This design was run with modified .lib files in place of the original ASAP7 PDK's. Gate delays, capacitances and power were changed (see the excerpt below), so these are not the results of the original ASAP7. The PDK's .lef, .gds and wire RC files are unchanged.

<file path="src/rtl/fifo_rd_ptr_ctrl_if.sv">
// Read-side handshake bundle between the FIFO read controller and its consumer.
interface fifo_rd_ptr_ctrl_if #(
    parameter int ADDR_W = 4
);
    logic              RD_EN_i;
    logic [ADDR_W:0]   WPTR_GRAY_i;
    logic [ADDR_W:0]   RPTR_GRAY_o;
    logic [ADDR_W-1:0] RADDR_o;
    logic              EMPTY_o;
    logic              RD_ACK_o;
    logic [ADDR_W:0]   LEVEL_o;
    logic              ALMOST_EMPTY_o;

    modport master (
        output RD_EN_i,
        output WPTR_GRAY_i,
        input  RPTR_GRAY_o,
        input  RADDR_o,
        input  EMPTY_o,
        input  RD_ACK_o,
        input  LEVEL_o,
        input  ALMOST_EMPTY_o
    );

    modport slave (
        input  RD_EN_i,
        input  WPTR_GRAY_i,
        output RPTR_GRAY_o,
        output RADDR_o,
        output EMPTY_o,
        output RD_ACK_o,
        output LEVEL_o,
        output ALMOST_EMPTY_o
    );
endinterface

</file>
<file path="src/rtl/fifo_rd_ptr_ctrl.sv">
// Async FIFO read-domain pointer and empty-flag controller.
// Define RPTR_LEVEL_EN to build the fill level and almost-empty flag.
module fifo_rd_ptr_ctrl #(
    parameter int          ADDR_W    = 4,
    parameter int unsigned AE_THRESH = 2
) (
    input logic               CLK_i,
    input logic               RST_i,
    fifo_rd_ptr_ctrl_if.slave bus
);
    localparam int PW = ADDR_W + 1;

    logic [PW-1:0] wq1_q;
    logic [PW-1:0] wq1_d;
    logic [PW-1:0] wq2_q;
    logic [PW-1:0] wq2_d;
    logic [PW-1:0] rbin_q;
    logic [PW-1:0] rbin_d;
    logic [PW-1:0] rgray_q;
    logic [PW-1:0] rgray_d;
    logic          empty_q;
    logic          empty_d;
    logic          ack_q;
    logic          ack_d;
    logic          rd_acc;

    // Empty is judged against the next pointer so the last read
    // raises the flag on its own edge and no overshoot can occur.
    always_comb begin
        rd_acc  = bus.RD_EN_i & ~empty_q;
        wq1_d   = bus.WPTR_GRAY_i;
        wq2_d   = wq1_q;
        rbin_d  = rbin_q + {{(PW-1){1'b0}}, rd_acc};
        rgray_d = rbin_d ^ (rbin_d >> 1);
        empty_d = (rgray_d == wq2_q);
        ack_d   = rd_acc;
    end

    always_ff @(posedge CLK_i) begin
        if (RST_i) begin
            wq1_q   <= '0;
            wq2_q   <= '0;
            rbin_q  <= '0;
            rgray_q <= '0;
            empty_q <= 1'b1;
            ack_q   <= 1'b0;
        end else begin
            wq1_q   <= wq1_d;
            wq2_q   <= wq2_d;
            rbin_q  <= rbin_d;
            rgray_q <= rgray_d;
            empty_q <= empty_d;
            ack_q   <= ack_d;
        end
    end

    assign bus.RPTR_GRAY_o = rgray_q;
    assign bus.RADDR_o     = rbin_q[ADDR_W-1:0];
    assign bus.EMPTY_o     = empty_q;
    assign bus.RD_ACK_o    = ack_q;

`ifdef RPTR_LEVEL_EN
    localparam logic [PW-1:0] AE_LVL = PW'(AE_THRESH);

    logic [PW-1:0] wbin;
    logic [PW-1:0] level_d;
    logic [PW-1:0] level_q;
    logic          ae_d;
    logic          ae_q;

    always_comb begin
        wbin = '0;
        for (int i = 0; i < PW; i++) begin
            wbin[i] = ^(wq2_q >> i);
        end
        level_d = wbin - rbin_d;
        ae_d    = (level_d <= AE_LVL);
    end

    always_ff @(posedge CLK_i) begin
        if (RST_i) begin
            level_q <= '0;
            ae_q    <= 1'b1;
        end else begin
            level_q <= level_d;
            ae_q    <= ae_d;
        end
    end

    assign bus.LEVEL_o        = level_q;
    assign bus.ALMOST_EMPTY_o = ae_q;
`else
    logic unused_ae_thresh;
    assign unused_ae_thresh   = ^AE_THRESH;
    assign bus.LEVEL_o        = '0;
    assign bus.ALMOST_EMPTY_o = 1'b0;
`endif

endmodule

</file>
<file path="src/flat_wrapper.sv">
// flat-port wrapper written by rule: the top's interface ports become plain ports
module fifo_rd_ptr_ctrl_flat 
#(
    parameter int          ADDR_W    = 4,
    parameter int unsigned AE_THRESH = 2
)
  (CLK_i, RST_i, bus_RD_EN_i, bus_WPTR_GRAY_i, bus_RPTR_GRAY_o, bus_RADDR_o, bus_EMPTY_o, bus_RD_ACK_o, bus_LEVEL_o, bus_ALMOST_EMPTY_o);
  fifo_rd_ptr_ctrl_if #(.ADDR_W(ADDR_W)) bus_i ();
  input logic CLK_i;
  input logic RST_i;
  input wire logic [$bits(bus_i.RD_EN_i)-1:0] bus_RD_EN_i;
  input wire logic [$bits(bus_i.WPTR_GRAY_i)-1:0] bus_WPTR_GRAY_i;
  output wire logic [$bits(bus_i.RPTR_GRAY_o)-1:0] bus_RPTR_GRAY_o;
  output wire logic [$bits(bus_i.RADDR_o)-1:0] bus_RADDR_o;
  output wire logic [$bits(bus_i.EMPTY_o)-1:0] bus_EMPTY_o;
  output wire logic [$bits(bus_i.RD_ACK_o)-1:0] bus_RD_ACK_o;
  output wire logic [$bits(bus_i.LEVEL_o)-1:0] bus_LEVEL_o;
  output wire logic [$bits(bus_i.ALMOST_EMPTY_o)-1:0] bus_ALMOST_EMPTY_o;
  assign bus_i.RD_EN_i = bus_RD_EN_i;
  assign bus_i.WPTR_GRAY_i = bus_WPTR_GRAY_i;
  assign bus_RPTR_GRAY_o = bus_i.RPTR_GRAY_o;
  assign bus_RADDR_o = bus_i.RADDR_o;
  assign bus_EMPTY_o = bus_i.EMPTY_o;
  assign bus_RD_ACK_o = bus_i.RD_ACK_o;
  assign bus_LEVEL_o = bus_i.LEVEL_o;
  assign bus_ALMOST_EMPTY_o = bus_i.ALMOST_EMPTY_o;
  fifo_rd_ptr_ctrl #(.ADDR_W(ADDR_W), .AE_THRESH(AE_THRESH)) u_core (.CLK_i(CLK_i), .RST_i(RST_i), .bus(bus_i));
endmodule
</file>
<file path="config.mk">
export PLATFORM = asap7
export DESIGN_NAME = fifo_rd_ptr_ctrl_flat
export DESIGN_NICKNAME = d
export VERILOG_FILES = /design/src/rtl/fifo_rd_ptr_ctrl_if.sv /design/src/rtl/fifo_rd_ptr_ctrl.sv /design/src/flat_wrapper.sv
export SDC_FILE = /design/constraint.sdc
export NUM_CORES = 1
export LEC_CHECK = 0
export BUFFER_PORTS_ARGS = -buffer_cell BUFx2_ASAP7_75t_R
export CORE_ASPECT_RATIO = 1.1
export CORE_MARGIN = 1.5
export CORE_UTILIZATION = 43
export CORNER = WC
export DETAILED_ROUTE_END_ITERATION = 7
export PLACE_DENSITY_LB_ADDON = 0.3
export SETUP_SLACK_MARGIN = 50.0
export SYNTH_ARGS = -nofsm -noshare
export SYNTH_HDL_FRONTEND = slang
export SYNTH_SLANG_ARGS = --single-unit
export WC_NLDM_LIB_FILES = /design/modified/asap7sc7p5t_AO_RVT_SS_nldm_211120.lib /design/modified/asap7sc7p5t_INVBUF_RVT_SS_nldm_220122.lib /design/modified/asap7sc7p5t_OA_RVT_SS_nldm_211120.lib /design/modified/asap7sc7p5t_SIMPLE_RVT_SS_nldm_211120.lib /design/modified/asap7sc7p5t_SEQ_RVT_SS_nldm_220123.lib
</file>
<file path="constraint.sdc">
# times in ps, capacitances in fF
create_clock -name CLK_i -period 540 [get_ports CLK_i]
set_clock_uncertainty 10 [all_clocks]
set_input_delay 135 -clock CLK_i [delete_from_list [all_inputs] [get_ports CLK_i]]
set_output_delay 135 -clock CLK_i [all_outputs]
set_load 2 [all_outputs]
</file>
<file path="asap7_excerpts/config.mk">
# From asap7/config.mk (excerpt)
# The design's config.mk overrides what is set with ?=.
export DONT_USE_CELLS          = *x1p*_ASAP7* *xp*_ASAP7*
export DONT_USE_CELLS          += SDF* ICG*
export MIN_ROUTING_LAYER       ?= M2
export MIN_CLK_ROUTING_LAYER   ?= M4
export MAX_ROUTING_LAYER       ?= M7
</file>
<file path="asap7_excerpts/tech.lef">
# From asap7/lef/asap7_tech_1x_201209.lef (excerpt)
LAYER M2
  TYPE ROUTING ;
  DIRECTION HORIZONTAL ;
  WIDTH 0.018 ;
  PITCH 0.045 0.036 ;
END M2
LAYER M3
  TYPE ROUTING ;
  DIRECTION VERTICAL ;
  PITCH 0.036 ;
  WIDTH 0.018 ;
END M3
LAYER M4
  TYPE ROUTING ;
  DIRECTION HORIZONTAL ;
  PITCH 0.048 ;
  WIDTH 0.024 ;
END M4
LAYER M5
  TYPE ROUTING ;
  DIRECTION VERTICAL ;
  PITCH 0.048 ;
  WIDTH 0.024 ;
END M5
LAYER M6
  TYPE ROUTING ;
  DIRECTION HORIZONTAL ;
  PITCH 0.064 ;
  WIDTH 0.032 ;
END M6
LAYER M7
  TYPE ROUTING ;
  DIRECTION VERTICAL ;
  PITCH 0.064 ;
  WIDTH 0.032 ;
  TYPE ROUTING ;
  DIRECTION VERTICAL ;
END M7
# From asap7/lef/asap7sc7p5t_28_R_1x_220121a.lef (excerpt)
SITE asap7sc7p5t
  CLASS CORE ;
  SIZE 0.054 BY 0.270 ;
END asap7sc7p5t
</file>
<file path="asap7_excerpts/setRC.tcl">
# From asap7/setRC.tcl (excerpt)
# Resistance in kohm and capacitance in fF, per um of wire. Final timing uses extracted values instead.
set_layer_rc -layer M2 -resistance 4.62311E-02 -capacitance 1.84542E-01
set_layer_rc -layer M3 -resistance 3.63251E-02 -capacitance 1.53955E-01
set_layer_rc -layer M4 -resistance 2.03083E-02 -capacitance 1.89434E-01
set_layer_rc -layer M5 -resistance 1.93005E-02 -capacitance 1.71593E-01
set_layer_rc -layer M6 -resistance 1.18619E-02 -capacitance 1.76146E-01
set_layer_rc -layer M7 -resistance 1.25311E-02 -capacitance 1.47030E-01
set_wire_rc -signal -resistance 3.23151E-02 -capacitance 1.73323E-01
set_wire_rc -clock -resistance 5.13971E-02 -capacitance 1.44549E-01
</file>
<file path="asap7_excerpts/modified/cells.lib">
/* modified .lib (not the original values) */
/* Excerpt of the modified library that the flow read. It holds, for a selection of cell families,
   the type with the most total area after synthesis of run 1. Some cells of the worst setup path
   after synthesis of run 1 are included. Some of that path's arcs have their delay table, with only
   the index points near the path's slews and loads. Of an arc's conditions, only those that set its
   delay on the path are kept. The other tables are samples, cut to their first index points. Units
   and nominal conditions, the same in each file, are given once. Other cells, attributes and tables
   are omitted. */
/* /design/modified/asap7sc7p5t_AO_RVT_SS_nldm_211120.lib (modified) */
library (asap7sc7p5t_AO_RVT_SS_nldm_211120) {
  delay_model : table_lookup;
  capacitive_load_unit (1,ff);
  leakage_power_unit : "1pW";
  time_unit : "1ps";
  voltage_unit : "1V";
  nom_voltage : 0.63;
  lu_table_template (delay_template_7x7_x1) {
    variable_1 : input_net_transition;
    variable_2 : total_output_net_capacitance;
  }
  cell (AO31x2_ASAP7_75t_R) {
    area : 0.23328;
    leakage_power () {
      value : 4881.25;
    }
    pin (Y) {
      direction : output;
      function : "(A1 * A2 * A3) + (B)";
      timing () {
        related_pin : "A1";
        timing_sense : positive_unate;
        timing_type : combinational;
        cell_rise (delay_template_7x7_x1) {
          index_1 ("5, 10, 20");
          index_2 ("1.44, 2.88");
          values ( \
            "27.1658, 32.4323", \
            "28.3547, 33.6178", \
            "31.158, 36.3942" \
          );
        }
      }
    }
    pin (A1) {
      direction : input;
      capacitance : 0.778886;
      rise_capacitance : 0.772335;
      fall_capacitance : 0.778886;
    }
    pin (A2) {
      direction : input;
      capacitance : 0.72368;
      rise_capacitance : 0.72368;
      fall_capacitance : 0.721898;
    }
    pin (A3) {
      direction : input;
      capacitance : 0.71659;
      rise_capacitance : 0.71659;
      fall_capacitance : 0.713075;
    }
    pin (B) {
      direction : input;
      capacitance : 0.653007;
      rise_capacitance : 0.653007;
      fall_capacitance : 0.652688;
    }
  }
}
/* /design/modified/asap7sc7p5t_INVBUF_RVT_SS_nldm_220122.lib (modified) */
library (asap7sc7p5t_INVBUF_RVT_SS_nldm_211120) {
  lu_table_template (delay_template_7x7_x1) {
    variable_1 : input_net_transition;
    variable_2 : total_output_net_capacitance;
  }
  power_lut_template (power_template_7x7_x1) {
    variable_1 : input_transition_time;
    variable_2 : total_output_net_capacitance;
  }
  cell (BUFx2_ASAP7_75t_R) {
    area : 0.0729;
    leakage_power () {
      value : 2112.21;
    }
    pin (Y) {
      direction : output;
      function : "A";
      timing () {
        related_pin : "A";
        timing_sense : positive_unate;
        timing_type : combinational;
        cell_rise (delay_template_7x7_x1) {
          index_1 ("5, 10, 20");
          index_2 ("1.44, 2.88");
          values ( \
            "33.4377, 40.6956", \
            "36.0368, 43.3271", \
            "40.9589, 48.1834" \
          );
        }
      }
      internal_power () {
        related_pin : "A";
        rise_power (power_template_7x7_x1) {
          index_1 ("5, 10, 20");
          index_2 ("1.44, 2.88, 5.76");
          values ( \
            "0.216356, 0.22621, 0.233922", \
            "0.213365, 0.222889, 0.230683", \
            "0.206784, 0.214855, 0.223083" \
          );
        }
      }
    }
    pin (A) {
      direction : input;
      capacitance : 0.39507;
      rise_capacitance : 0.39507;
      fall_capacitance : 0.394973;
    }
  }
  cell (INVx1_ASAP7_75t_R) {
    area : 0.04374;
    leakage_power () {
      value : 1053.67;
    }
    pin (Y) {
      direction : output;
      function : "!A";
      timing () {
        related_pin : "A";
        timing_sense : negative_unate;
        timing_type : combinational;
        cell_rise (delay_template_7x7_x1) {
          index_1 ("5, 10");
          index_2 ("0.72, 1.44");
          values ( \
            "11.029, 16.2319", \
            "12.9931, 18.2319" \
          );
        }
      }
    }
    pin (A) {
      direction : input;
      capacitance : 0.601917;
      rise_capacitance : 0.601917;
      fall_capacitance : 0.601236;
    }
  }
}
/* /design/modified/asap7sc7p5t_OA_RVT_SS_nldm_211120.lib (modified) */
library (asap7sc7p5t_OA_RVT_SS_nldm_211120) {
  lu_table_template (delay_template_7x7_x1) {
    variable_1 : input_net_transition;
    variable_2 : total_output_net_capacitance;
  }
  cell (OA21x2_ASAP7_75t_R) {
    area : 0.10206;
    leakage_power () {
      value : 3319.25;
    }
    pin (Y) {
      direction : output;
      function : "(A1 * B) + (A2 * B)";
      timing () {
        related_pin : "A1";
        timing_sense : positive_unate;
        timing_type : combinational;
        cell_rise (delay_template_7x7_x1) {
          index_1 ("5, 10, 20");
          index_2 ("1.44, 2.88, 5.76");
          values ( \
            "27.7815, 33.1195, 42.4365", \
            "29.1901, 34.5355, 43.8555", \
            "32.3662, 37.6861, 47.0132" \
          );
        }
      }
    }
    pin (A1) {
      direction : input;
      capacitance : 0.374494;
      rise_capacitance : 0.371082;
      fall_capacitance : 0.374494;
    }
    pin (A2) {
      direction : input;
      capacitance : 0.396335;
      rise_capacitance : 0.396335;
      fall_capacitance : 0.395766;
    }
    pin (B) {
      direction : input;
      capacitance : 0.388074;
      rise_capacitance : 0.388074;
      fall_capacitance : 0.383649;
    }
  }
}
/* /design/modified/asap7sc7p5t_SIMPLE_RVT_SS_nldm_211120.lib (modified) */
library (asap7sc7p5t_SIMPLE_RVT_SS_nldm_211120) {
  lu_table_template (delay_template_7x7_x1) {
    variable_1 : input_net_transition;
    variable_2 : total_output_net_capacitance;
  }
  power_lut_template (power_template_7x7_x1) {
    variable_1 : input_transition_time;
    variable_2 : total_output_net_capacitance;
  }
  cell (AND2x2_ASAP7_75t_R) {
    area : 0.08748;
    leakage_power () {
      value : 4178.15;
    }
    pin (Y) {
      direction : output;
      function : "(A * B)";
      internal_power () {
        related_pin : "B";
        rise_power (power_template_7x7_x1) {
          index_1 ("5, 10");
          index_2 ("1.44, 2.88, 5.76");
          values ( \
            "0.234653, 0.244878, 0.253958", \
            "0.231783, 0.24133, 0.250659" \
          );
        }
      }
    }
    pin (A) {
      direction : input;
      capacitance : 0.313247;
      rise_capacitance : 0.313247;
      fall_capacitance : 0.306008;
    }
    pin (B) {
      direction : input;
      capacitance : 0.343272;
      rise_capacitance : 0.342922;
      fall_capacitance : 0.343272;
    }
  }
  cell (AND2x4_ASAP7_75t_R) {
    area : 0.1458;
    pin (Y) {
      direction : output;
      function : "(A * B)";
      timing () {
        related_pin : "B";
        timing_sense : positive_unate;
        timing_type : combinational;
        cell_rise (delay_template_7x7_x1) {
          index_1 ("20, 40, 80");
          index_2 ("2.88, 5.76, 11.52");
          values ( \
            "43.4395, 51.1166, 64.7751", \
            "51.8798, 59.542, 73.1868", \
            "63.935, 71.8222, 85.7104" \
          );
        }
      }
    }
    pin (A) {
      direction : input;
      capacitance : 0.666969;
      rise_capacitance : 0.666969;
      fall_capacitance : 0.653286;
    }
    pin (B) {
      direction : input;
      capacitance : 0.640411;
      rise_capacitance : 0.640034;
      fall_capacitance : 0.640411;
    }
  }
  cell (NAND2x2_ASAP7_75t_R) {
    area : 0.1458;
    leakage_power () {
      value : 2937.3;
    }
    pin (Y) {
      direction : output;
      function : "(!A) + (!B)";
      timing () {
        related_pin : "B";
        timing_sense : negative_unate;
        timing_type : combinational;
        cell_rise (delay_template_7x7_x1) {
          index_1 ("40, 80, 160");
          index_2 ("1.44, 2.88");
          values ( \
            "36.2993, 46.1409", \
            "48.4065, 61.6227", \
            "64.8316, 83.2277" \
          );
        }
        cell_fall (delay_template_7x7_x1) {
          index_1 ("5, 10");
          index_2 ("2.88, 5.76");
          values ( \
            "19.5454, 29.4211", \
            "22.1802, 32.1642" \
          );
        }
      }
    }
    pin (A) {
      direction : input;
      capacitance : 1.84496;
      rise_capacitance : 1.84496;
      fall_capacitance : 1.78224;
    }
    pin (B) {
      direction : input;
      capacitance : 1.96828;
      rise_capacitance : 1.96828;
      fall_capacitance : 1.9659;
    }
  }
  cell (NOR2x1_ASAP7_75t_R) {
    area : 0.08748;
    leakage_power () {
      value : 1582.46;
    }
    pin (Y) {
      direction : output;
      function : "(!A * !B)";
      timing () {
        related_pin : "A";
        timing_sense : negative_unate;
        timing_type : combinational;
        cell_rise (delay_template_7x7_x1) {
          index_1 ("5, 10, 20");
          index_2 ("0.72, 1.44");
          values ( \
            "12.9686, 17.2932", \
            "14.4864, 18.8431", \
            "17.114, 21.5033" \
          );
        }
      }
    }
    pin (A) {
      direction : input;
      capacitance : 0.930803;
      rise_capacitance : 0.903961;
      fall_capacitance : 0.930803;
    }
    pin (B) {
      direction : input;
      capacitance : 0.946097;
      rise_capacitance : 0.946097;
      fall_capacitance : 0.944392;
    }
  }
  cell (OR3x1_ASAP7_75t_R) {
    area : 0.08748;
    leakage_power () {
      value : 2211.2;
    }
    pin (Y) {
      direction : output;
      function : "(A) + (B) + (C)";
    }
    pin (A) {
      direction : input;
      capacitance : 0.499753;
      rise_capacitance : 0.499753;
      fall_capacitance : 0.499079;
    }
    pin (B) {
      direction : input;
      capacitance : 0.464922;
      rise_capacitance : 0.458921;
      fall_capacitance : 0.464922;
    }
    pin (C) {
      direction : input;
      capacitance : 0.465396;
      rise_capacitance : 0.457266;
      fall_capacitance : 0.465396;
    }
  }
  cell (OR4x2_ASAP7_75t_R) {
    area : 0.11664;
    pin (Y) {
      direction : output;
      function : "(A) + (B) + (C) + (D)";
      timing () {
        related_pin : "D";
        timing_sense : positive_unate;
        timing_type : combinational;
        cell_fall (delay_template_7x7_x1) {
          index_1 ("20, 40, 80");
          index_2 ("2.88, 5.76, 11.52");
          values ( \
            "89.7005, 102.385, 122.705", \
            "93.1641, 105.855, 126.135", \
            "99.5748, 112.201, 132.488" \
          );
        }
      }
    }
    pin (A) {
      direction : input;
      capacitance : 0.502689;
      rise_capacitance : 0.502689;
      fall_capacitance : 0.50008;
    }
    pin (B) {
      direction : input;
      capacitance : 0.462069;
      rise_capacitance : 0.456824;
      fall_capacitance : 0.462069;
    }
    pin (C) {
      direction : input;
      capacitance : 0.45991;
      rise_capacitance : 0.453725;
      fall_capacitance : 0.45991;
    }
    pin (D) {
      direction : input;
      capacitance : 0.476189;
      rise_capacitance : 0.467685;
      fall_capacitance : 0.476189;
    }
  }
  cell (TIELOx1_ASAP7_75t_R) {
    area : 0.04374;
    leakage_power () {
      value : 2.25234;
    }
    pin (L) {
      direction : output;
      function : "0";
    }
  }
  cell (XNOR2x1_ASAP7_75t_R) {
    area : 0.17496;
    leakage_power () {
      value : 3589.52;
    }
    pin (Y) {
      direction : output;
      function : "(A * B) + (!A * !B)";
      timing () {
        related_pin : "B";
        timing_sense : positive_unate;
        timing_type : combinational;
        when : "A";
        cell_rise (delay_template_7x7_x1) {
          index_1 ("20, 40, 80, 160");
          index_2 ("0.72, 1.44, 2.88");
          values ( \
            "50.4052, 55.5635, 64.4484", \
            "58.0606, 63.1628, 72.0933", \
            "70.2818, 75.6428, 84.841", \
            "88.2689, 93.9412, 103.576" \
          );
        }
      }
    }
    pin (A) {
      direction : input;
      capacitance : 1.30951;
      rise_capacitance : 1.29828;
      fall_capacitance : 1.30951;
    }
    pin (B) {
      direction : input;
      capacitance : 1.3178;
      rise_capacitance : 1.31239;
      fall_capacitance : 1.3178;
    }
  }
}
/* /design/modified/asap7sc7p5t_SEQ_RVT_SS_nldm_220123.lib (modified) */
library (asap7sc7p5t_SEQ_RVT_SS_nldm_220123) {
  lu_table_template (delay_template_7x7) {
    variable_1 : input_net_transition;
    variable_2 : total_output_net_capacitance;
  }
  power_lut_template (passive_power_template_7x1) {
    variable_1 : input_transition_time;
  }
  cell (DFFHQNx1_ASAP7_75t_R) {
    area : 0.2916;
    leakage_power () {
      value : 5320.53;
    }
    pin (QN) {
      direction : output;
      function : "IQN";
      timing () {
        related_pin : "CLK";
        timing_sense : non_unate;
        timing_type : rising_edge;
        cell_rise (delay_template_7x7) {
          index_1 ("5, 10, 20");
          index_2 ("0.72, 1.44, 2.88");
          values ( \
            "62.6931, 69.6466, 81.0326", \
            "64.3375, 71.2862, 82.6776", \
            "67.6864, 74.6307, 86.0178" \
          );
        }
      }
    }
    pin (CLK) {
      direction : input;
      capacitance : 0.343911;
      rise_capacitance : 0.343857;
      fall_capacitance : 0.343911;
      internal_power () {
        when : "(!D * !QN)";
        fall_power (passive_power_template_7x1) {
          index_1 ("5, 10");
          values ( \
            "0.496432, 0.494119" \
          );
        }
      }
    }
    pin (D) {
      direction : input;
      capacitance : 0.404039;
      rise_capacitance : 0.404039;
      fall_capacitance : 0.399366;
    }
    ff (IQN,IQNN) {
      clocked_on : "CLK";
      next_state : "!D";
    }
  }
}
</file>
# results with the modified .lib
## Use of the excerpt's cells after synthesis of run 1

Cells by type:

| cell type | count | total area (µm²) |
|---|---|---|
| DFFHQNx1 | 21 | 6.124 |
| BUFx2 | 13 | 0.948 |
| AND2x2 | 10 | 0.875 |
| NOR2x1 | 7 | 0.612 |
| INVx1 | 12 | 0.525 |
| AO31x2 | 2 | 0.467 |
| OR3x1 | 5 | 0.437 |
| XNOR2x1 | 2 | 0.350 |
| OA21x2 | 3 | 0.306 |
| NAND2x2 | 2 | 0.292 |
| AND2x4 | 1 | 0.146 |
| OR4x2 | 1 | 0.117 |
| TIELOx1 | 1 | 0.044 |
| types not in the excerpt (18) | 31 | 3.383 |
| total | 111 | 14.624 |

## Cell delays on the worst setup path before layout of run 1

Ideal clock, no wire load.

- Kind: in2reg
- Arrival at the input port: 135.0 ps

Arcs:

| cell type | timing arc | edges | input transition (ps) | fanout | load capacitance (fF) | cell delay (ps) | output arrival (ps) |
|---|---|---|---|---|---|---|---|
| NAND2x2 | B->Y | rise->fall | 0.0 | 7 | 3.30 | 18.3 | 153.3 |
| OR4x2 | D->Y | fall->fall | 41.2 | 4 | 3.44 | 95.8 | 249.1 |
| NAND2x2 | B->Y | fall->rise | 43.2 | 2 | 1.67 | 38.9 | 288.0 |
| XNOR2x1 | B->Y | rise->rise | 42.1 | 1 | 0.64 | 58.1 | 346.2 |
| AND2x4 | B->Y | rise->rise | 39.9 | 1 | 0.40 | 45.3 | 391.4 |

- Data arrival time: 391.4 ps
- Data required time: 504.0 ps
- Setup slack: 112.6 ps

# results with the modified .lib
==> impl_metrics.tcl, run 1 <==
set metrics [dict create \
    outcome "finished clean" \
    hpwl_um 166 \
    critical_path_class "register to primary output" \
    ys_seq_area_share_pct 41.9 \
    path_cells "INVx1 -> BUFx2" \
    cpLargestDelayFamily "buffers and inverters" \
    post_cts.repair.setup_buffers 0 \
    wirelength_m2_um 87 \
    grt_pass1_wl_um 332 \
    core_area_um2 32.7 \
    grt_util_m4_pct 2.18 \
    timing.final.crit_share_pct 85.9 \
    final_common_cell "BUFx2" \
    maxCapViolCount 0 \
    tightest_slew_ps 137 \
    start_util_pct 44.7 \
    die_area_um2 78.0 \
    synth_seq_cells 21 \
    clock-sinks 21 \
    top_usage_layer "M2" \
    worst-path-max-fanout 9 \
    htreeDepth 1 \
    antennaDiodeCount 0 \
    fin_cells 163 \
    powerDensity_mw_per_mm2 4450 \
    clock_path_buffers 2 \
    n_fill_cell 176 \
    grt_max_degree 15 \
    cts_root_buffer "BUFx2" \
    die_h_um 9.12 \
    cts.clk_slew.worst_paths_ps 61 \
    cts-buffers-inserted 3 \
    startpoint_type "register" \
    row_count 22 \
    postCtsResizedCells 0 \
    routed_via_density 4.96 \
    slowest_delay_ps 114 \
    syn_avg_cell_area_um2 0.132 \
    gp_congestion 0.478 \
    critPathArrivalTime_ps 319 \
    cts_tree "built" \
    avgRoutedWirePerCell_um 1.25 \
    max_clock_freq_mhz 2160 \
    yosys.area.top_type "DFFHQNx1" \
    pin_count 25 \
    wl_m3_um 88 \
    clk_latency_ps 89 \
    routed-wl-m4_um 21 \
    drive_gt1_share_pct 41.2 \
    rr_worst_depth 5 \
    crit_buf_inv 2 \
    dr.pass1.iters 2 \
    grt-ovfl-total 0 \
    hold_depth 1 \
    grt_setup_unrepaired "no" \
    slew_violations 0 \
    postRouteAntennaNets 0 \
    syn_to_final_growth_pct 11.0 \
    relSlewSlack_pct 57.0 \
    port_buffers 18 \
    period_minus_slack_ps 464 \
    grt_util_all_layers_pct 3.39 \
    power.leakage_nw 289 \
    dp.cells 159 \
    netlist_area_um2 14.6 \
    cp.depth 2 \
    critPathCaptureType "primary output" \
    vias 809 \
    yosys-top-cells-area "DFFHQNx1 (42%), BUFx2 (6.5%), AND2x2 (6.0%), NOR2x1 (4.2%), AND3x1 (3.6%)" \
    final_nets 128 \
    grt_pass1_vias 766 \
    routed_wl_um 203 \
    critPathSlowestCell "DFFHQNx1" \
    final_cell_mix "BUFx2 (22), DFFHQNx1 (21), INVx1 (12)" \
    hold_viol 0 \
    hold_class "register to register" \
    ir_drop_mv 2.30 \
    synth_top_area_share_pct 41.9 \
    grt_use_m3_pct 6.17 \
    ys_types 31 \
    drcViolationCount 0 \
    setup_tns_ps 0 \
    yosysWarnings 1 \
    synthCells 111 \
    grtUsagem2_pct 6.74 \
    cp_data_required_time_ps 395 \
    report.final.setup_viol 0 \
    drtIter0Drc 7 \
    die_w_um 8.56 \
    ctsHoldBuffers 0 \
]
## worst register-to-register path, stage delays in order (launching register included)
cell,delay (ps)
DFFHQNx1,100
NAND2x2,44
OR4x2,98
NAND2x2,41
XNOR2x1,65
AND2x4,50
## sequential cells by signal, summed over array words and instances (netlist names)
name and count:
u_core.bus.EMPTY_o 1, u_core.bus.RD_ACK_o 1, u_core.bus.RPTR_GRAY_o 5, u_core.rbin_q 4, u_core.wq1_q 5, u_core.wq2_q 5
## Yosys cell counts
cell,instances
NOR2x1,7
OR2x2,1
OR4x1,1
AOI21x1,1
XNOR2x2,2
NAND2x1,2
DFFHQNx1,21
BUFx2,13
OA211x2,2
AND4x1,1
AND2x2,10
BUFx3,5
OR3x1,5
OR4x2,1
NAND2x2,2
AND3x1,6
OA22x2,1
AO31x2,2
INVx2,1
BUFx4f,1
INVx1,12
AO32x1,1
OA31x2,1
XNOR2x1,2
NOR3x1,1
TIELOx1,1
AO21x1,1
OA21x2,3
AOI22x1,1
AND2x4,1
OAI21x1,2
## power by group
group,switching (mW),internal [mW]
Sequential,0.00141,0.0417
Combinational,0.00399,0.00715
Clock,0.00846,0.00922
## cell families (layout without fill, tap and decap cells)
logic type / after synthesis / after routing / synth area share (%)
and+or+nand+nor: 38 / 38 / 24.8
buffers and inverters: 32 / 35 / 14.3
DFF: 21 / 21 / 41.9
AOI/OAI and AO/OA: 15 / 15 / 14.2
xor gates and xnor gates: 4 / 4 / 4.59
other: 1 / 6 / 0.299
## layer usage
layer | up-vias | share of wire (%)
M3 | 40 | 43
M2 | 411 | 43
M6 | 0 | 0
M4 | 10 | 10
M7 | - | 0
M1 | 348 | -
M5 | 0 | 3.0
## per-stage QoR
stage	total power, mW	hold slack [ps]	utilization (%)	area [um^2]	setup WS [ps]
finish	0.0722	47.1	49.6	16.2	76.2
global route	0.0743	50.8	49.6	16.2	58.8
CTS	0.0727	45.2	49.6	16.2	76.4
detailed placement	0.0563	54.3	48.7	15.9	36.2
global placement	0.0561	53.9	48.7	15.9	41.2
floorplan	0.0553	53.9	-	14.8	113
## path summary, 6_finish.rpt
path / slack (ps) / to / start
min reg2reg: 47 / u_core.wq2_q[2] / u_core.wq1_q[2]
max reg2reg: 114 / u_core.bus.RPTR_GRAY_o[3] / u_core.bus.EMPTY_o
max: 76 / bus_RADDR_o[0] / u_core.rbin_q[0]
min: 47 / u_core.wq2_q[2] / u_core.wq1_q[2]
## area by class of cell
cell class	instances	area (um^2)	share of cell area (%)
well taps	44	1.28	7.91
flip-flops and latches	21	6.12	37.7
multi-input cells	57	6.37	39.3
clock buffers	4	0.292	1.80
tie cells	6	0.262	1.62
inverters	13	0.583	3.59
repair buffers	18	1.31	8.09
(Power assumes the default switching activity.)
==> run 2, diff against run 1 <==
- CORE_UTILIZATION: 43 -> 36
# results with the modified .lib
==> run 2 against run 1 <==
Compared with the run above: sequential share of layout area decreased by 0.24 points; sequential power about the same; clock-buffer cell count decreased by 1; critical endpoint unchanged; highest routed layer unchanged; flip-flop and latch count unchanged.
==> impl_metrics.tcl, run 2 (synthesized netlist as in run 1, its figures left out) <==
set metrics [dict create \
    die_h_um 9.68 \
    port_buffers 18 \
    swShare_pct 20.2 \
    routed_wl_um 208 \
    hpwl_um 163 \
    die_area_um2 87.9 \
    critPathCaptureType "primary output" \
    antennaDiodeCount 0 \
    worst-path-max-fanout 9 \
    dp.cells 163 \
    core_area_um2 39.2 \
    max_clock_freq_mhz 2130 \
    tightest_slew_ps 132 \
    ir_drop_mv 0.752 \
    wl_m3_um 93 \
    relSlewSlack_pct 58.9 \
    grt_max_degree 15 \
    postRouteAntennaNets 0 \
    wirelength_m2_um 88 \
    hold_viol 0 \
    cts_root_buffer "BUFx2" \
    clk_latency_ps 90 \
    power_mw 0.0713 \
    grt_setup_unrepaired "no" \
    switchingPower_mw 0.0144 \
    fin_cells 167 \
    power.leakage_nw 289 \
    cts-buffers-inserted 3 \
    htreeDepth 1 \
    start_util_pct 37.3 \
    grt_pass1_wl_um 340 \
    critPathArrivalTime_ps 324 \
    postCtsResizedCells 0 \
    timing.final.crit_share_pct 86.8 \
    drtIter0Drc 18 \
    setup_tns_ps 0 \
    grt_util_all_layers_pct 3.12 \
    pwr-share-seq_pct 60.6 \
    final_cell_mix "BUFx2 (21), DFFHQNx1 (21), INVx1 (12)" \
    period_minus_slack_ps 469 \
    outcome "finished clean" \
    cp_data_required_time_ps 395 \
    routed-wl-m4_um 18 \
    grt-ovfl-total 0 \
    startpoint_type "register" \
    powerDensity_mw_per_mm2 4370 \
    row_count 24 \
    cts.clk_slew.worst_paths_ps 64 \
    report.final.setup_viol 0 \
    dr.pass1.iters 2 \
    drive_gt1_share_pct 41.2 \
    routed_via_density 4.86 \
    ctsHoldBuffers 0 \
    grt_pass1_vias 806 \
    die_w_um 9.08 \
    maxCapViolCount 0 \
    clock_path_buffers 2 \
    vias 812 \
    hold_class "register to register" \
    pwr-share-comb_pct 15.8 \
    cts_tree "built" \
    final_nets 128 \
    avgRoutedWirePerCell_um 1.25 \
    drcViolationCount 0 \
    syn_to_final_growth_pct 11.7 \
    slew_violations 0 \
    critical_path_class "register to primary output" \
    place_ws_ps 36.0 \
    pwr-share-clk_pct 23.5 \
    pin_count 25 \
    gp_congestion 0.482 \
    internal_power_mw 0.0567 \
    timing.final.ws_setup_ps 71.5 \
    whs_ps 53.5 \
    clock-sinks 21 \
    post_cts.repair.setup_buffers 0 \
]
run 2: layout make-up:
type / count / area [um^2]
sequential: 21 / 6.12
tap: 48 / 1.40
tie: 6 / 0.262
clock inverter: 1 / 0.0583
multi-input combinational: 57 / 6.37
timing repair buffer: 18 / 1.31
clock buffer: 3 / 0.219
fill: 209 / 22.9
inverter: 13 / 0.583
run 2: worst max-delay path: stages (launching register included):
cell and delay [ps]:
DFFHQNx1 117, INVx1 53, BUFx2 63
run 2: worst paths after layout:
path	slack (ps)	end	startpoint	cells past startpoint
hold reg to reg	54	u_core.wq2_q[0]	u_core.wq1_q[0]	1
hold / removal	54	u_core.wq2_q[0]	u_core.wq1_q[0]	1
setup reg to reg	109	u_core.bus.RPTR_GRAY_o[3]	u_core.bus.EMPTY_o	5
setup / recovery	71	bus_RADDR_o[0]	u_core.rbin_q[0]	2
run 2: layer usage:
metal	part of all wire, %	global-route usage (%)
M5	3.4	1.20
M4	8.7	1.82
M7	0	0
M6	0	0
M3	45	5.57
M2	42	6.73
run 2: through the flow:
stage                     util (%)  cell area (um^2)
after global routing          41.7              16.3
after CTS                     41.7              16.3
after floorplan                  -              14.8
after detailed placement      41.0              16.1
final                         41.7              16.3
after global placement        41.0              16.1
run 2: power by group through the flow:
stage	Sequential [mW]	Combinational (mW)	Clock [mW]
finish	0.0432	0.0113	0.0168
global route	0.0434	0.0119	0.0184
CTS	0.0433	0.0114	0.0174
detailed placement	0.0449	0.0114	0
global placement	0.0449	0.0113	0
floorplan	0.0443	0.0110	0
==> run 3, diff against run 2 <==
- CTS_CLUSTER_SIZE: not set -> 40
- RECOVER_POWER: not set -> 100
# results with the modified .lib
==> run 3 against run 2 <==
Compared with the run above: first-iteration DRC count fell by 22%; hold slack about the same; clock power about the same; global-route usage stayed put; combinational power about the same; via count is 0.37% lower; sequential power about the same.
==> impl_metrics.tcl, run 3 (synthesized netlist as in run 1, its figures left out) <==
set metrics [dict create \
    postRouteAntennaNets 0 \
    die_h_um 9.68 \
    period_minus_slack_ps 467 \
    final_area_um2 16.2 \
    rr_worst_depth 5 \
    vias 809 \
    report.final.setup_viol 0 \
    critPathArrivalTime_ps 322 \
    place_area_um2 16.1 \
    start_util_pct 37.3 \
    cts-buffers-inserted 3 \
    final_core_util_pct 41.3 \
    dr.pass1.iters 2 \
    rrSetupSlack_ps 90 \
    clock-sinks 21 \
    critical_path_class "register to primary output" \
    clock_path_buffers 2 \
    hpwl_um 163 \
    grt_pass1_vias 806 \
    row_count 24 \
    max_clock_freq_mhz 2140 \
    timing.final.ws_setup_ps 72.9 \
    ctsHoldBuffers 0 \
    cpLargestDelayFamily "buffers and inverters" \
    grt_setup_unrepaired "no" \
    min_from "u_core.wq1_q[0]" \
    hold_depth 1 \
    whs_ps 53.5 \
    grt_util_all_layers_pct 3.12 \
    maxCapViolCount 0 \
    drive_gt1_share_pct 38.7 \
    seqCellArea_um2 6.12 \
    post_cts.repair.setup_buffers 0 \
    tightest_slew_ps 130 \
    core_area_um2 39.2 \
    path_cells "INVx1 -> BUFx2" \
    power_mw 0.0711 \
    routed_via_density 4.84 \
    grt_pass1_wl_um 340 \
    syn_to_final_growth_pct 10.8 \
    cts_tree "built" \
    port_buffers 18 \
    cp_data_required_time_ps 395 \
    powerDensity_mw_per_mm2 4390 \
    multi_input_area_um2 6.25 \
    grt_max_degree 15 \
    n_fill_cell 208 \
    final_cell_mix "BUFx2 (21), DFFHQNx1 (21), INVx1 (13)" \
    ir_drop_mv 0.752 \
    die_area_um2 87.9 \
    worst-path-max-fanout 9 \
    clk_latency_ps 90 \
    routed_wl_um 207 \
    die_w_um 9.08 \
    critPathCaptureType "primary output" \
    holdPathEnd "u_core.wq2_q[0]" \
    antennaDiodeCount 0 \
    hold_class "register to register" \
    reg2reg_to "u_core.bus.RPTR_GRAY_o[3]" \
    hold_viol 0 \
    cts.clk_slew.worst_paths_ps 64 \
    dp.cells 163 \
    power.leakage_nw 284 \
    postCtsResizedCells 0 \
    pin_count 25 \
    cts_root_buffer "BUFx2" \
    setup_tns_ps 0 \
    timing.final.crit_share_pct 86.5 \
    startpoint_type "register" \
    slowest_delay_ps 116 \
    grt-ovfl-total 0 \
    crit_buf_inv 2 \
    drtIter0Drc 14 \
    slew_violations 0 \
    fin_cells 167 \
    htreeDepth 1 \
    drcViolationCount 0 \
    place_ws_ps 36.0 \
    final_nets 128 \
    outcome "finished clean" \
    r2r-start "u_core.bus.EMPTY_o" \
    avgRoutedWirePerCell_um 1.24 \
    critPathSlowestCell "DFFHQNx1" \
    relSlewSlack_pct 59.3 \
    gp_congestion 0.482 \
]
## run 3: cell types whose count changed in the layout (fill, tap and decap cells not counted)
cell,before,now
NAND2x1,2,4
NAND2x2,2,0
INVx1,12,13
INVx2,2,1
## run 3: worst reg2reg max path: stages, from the launching register on
cell      delay, ps
DFFHQNx1         95
NAND2x1          58
OR4x2            99
NAND2x1          50
XNOR2x1          70
AND2x4           50
## run 3: layer usage
metal	track usage, %	up-vias	wire, um
M5	1.20	0	7
M4	1.82	11	19
M2	6.73	410	87
M3	5.57	40	93
M7	0	-	0
M6	0	0	0
M1	-	348	-
## run 3: how the worst max path moves through the flow
| stage | slack, ps | endpoint | cells after the start | start |
|---|---|---|---|---|
| 2_1_floorplan | 113 | u_core.bus.RPTR_GRAY_o[3] | 5 | bus_RD_EN_i |
| 3_3_place_gp | 41 | u_core.bus.RPTR_GRAY_o[3] | 6 | bus_RD_EN_i |
| 3_5_place_dp | 36 | u_core.bus.RPTR_GRAY_o[3] | 6 | bus_RD_EN_i |
| 4_1_cts | 69 | bus_RADDR_o[0] | 2 | u_core.rbin_q[0] |
| 5_1_grt | 51 | bus_RADDR_o[0] | 2 | u_core.rbin_q[0] |
| 6_report | 73 | bus_RADDR_o[0] | 2 | u_core.rbin_q[0] |
## run 3: cell type report
type,count,area share [%]
clock buffer,3,1.35
clock inverter,1,0.360
inverter,13,3.51
multi-input combinational,57,38.6
sequential,21,37.8
tap,48,8.64
tie,6,1.62
timing repair buffer,18,8.10
## run 3: where the power goes
part           leakage, nW  total (mW)  switching [mW]  internal, mW
clock network         4.22      0.0168         0.00899       0.00780
registers             96.0      0.0431         0.00131        0.0417
logic                  184      0.0112         0.00393       0.00705
total                  284      0.0711          0.0142        0.0566
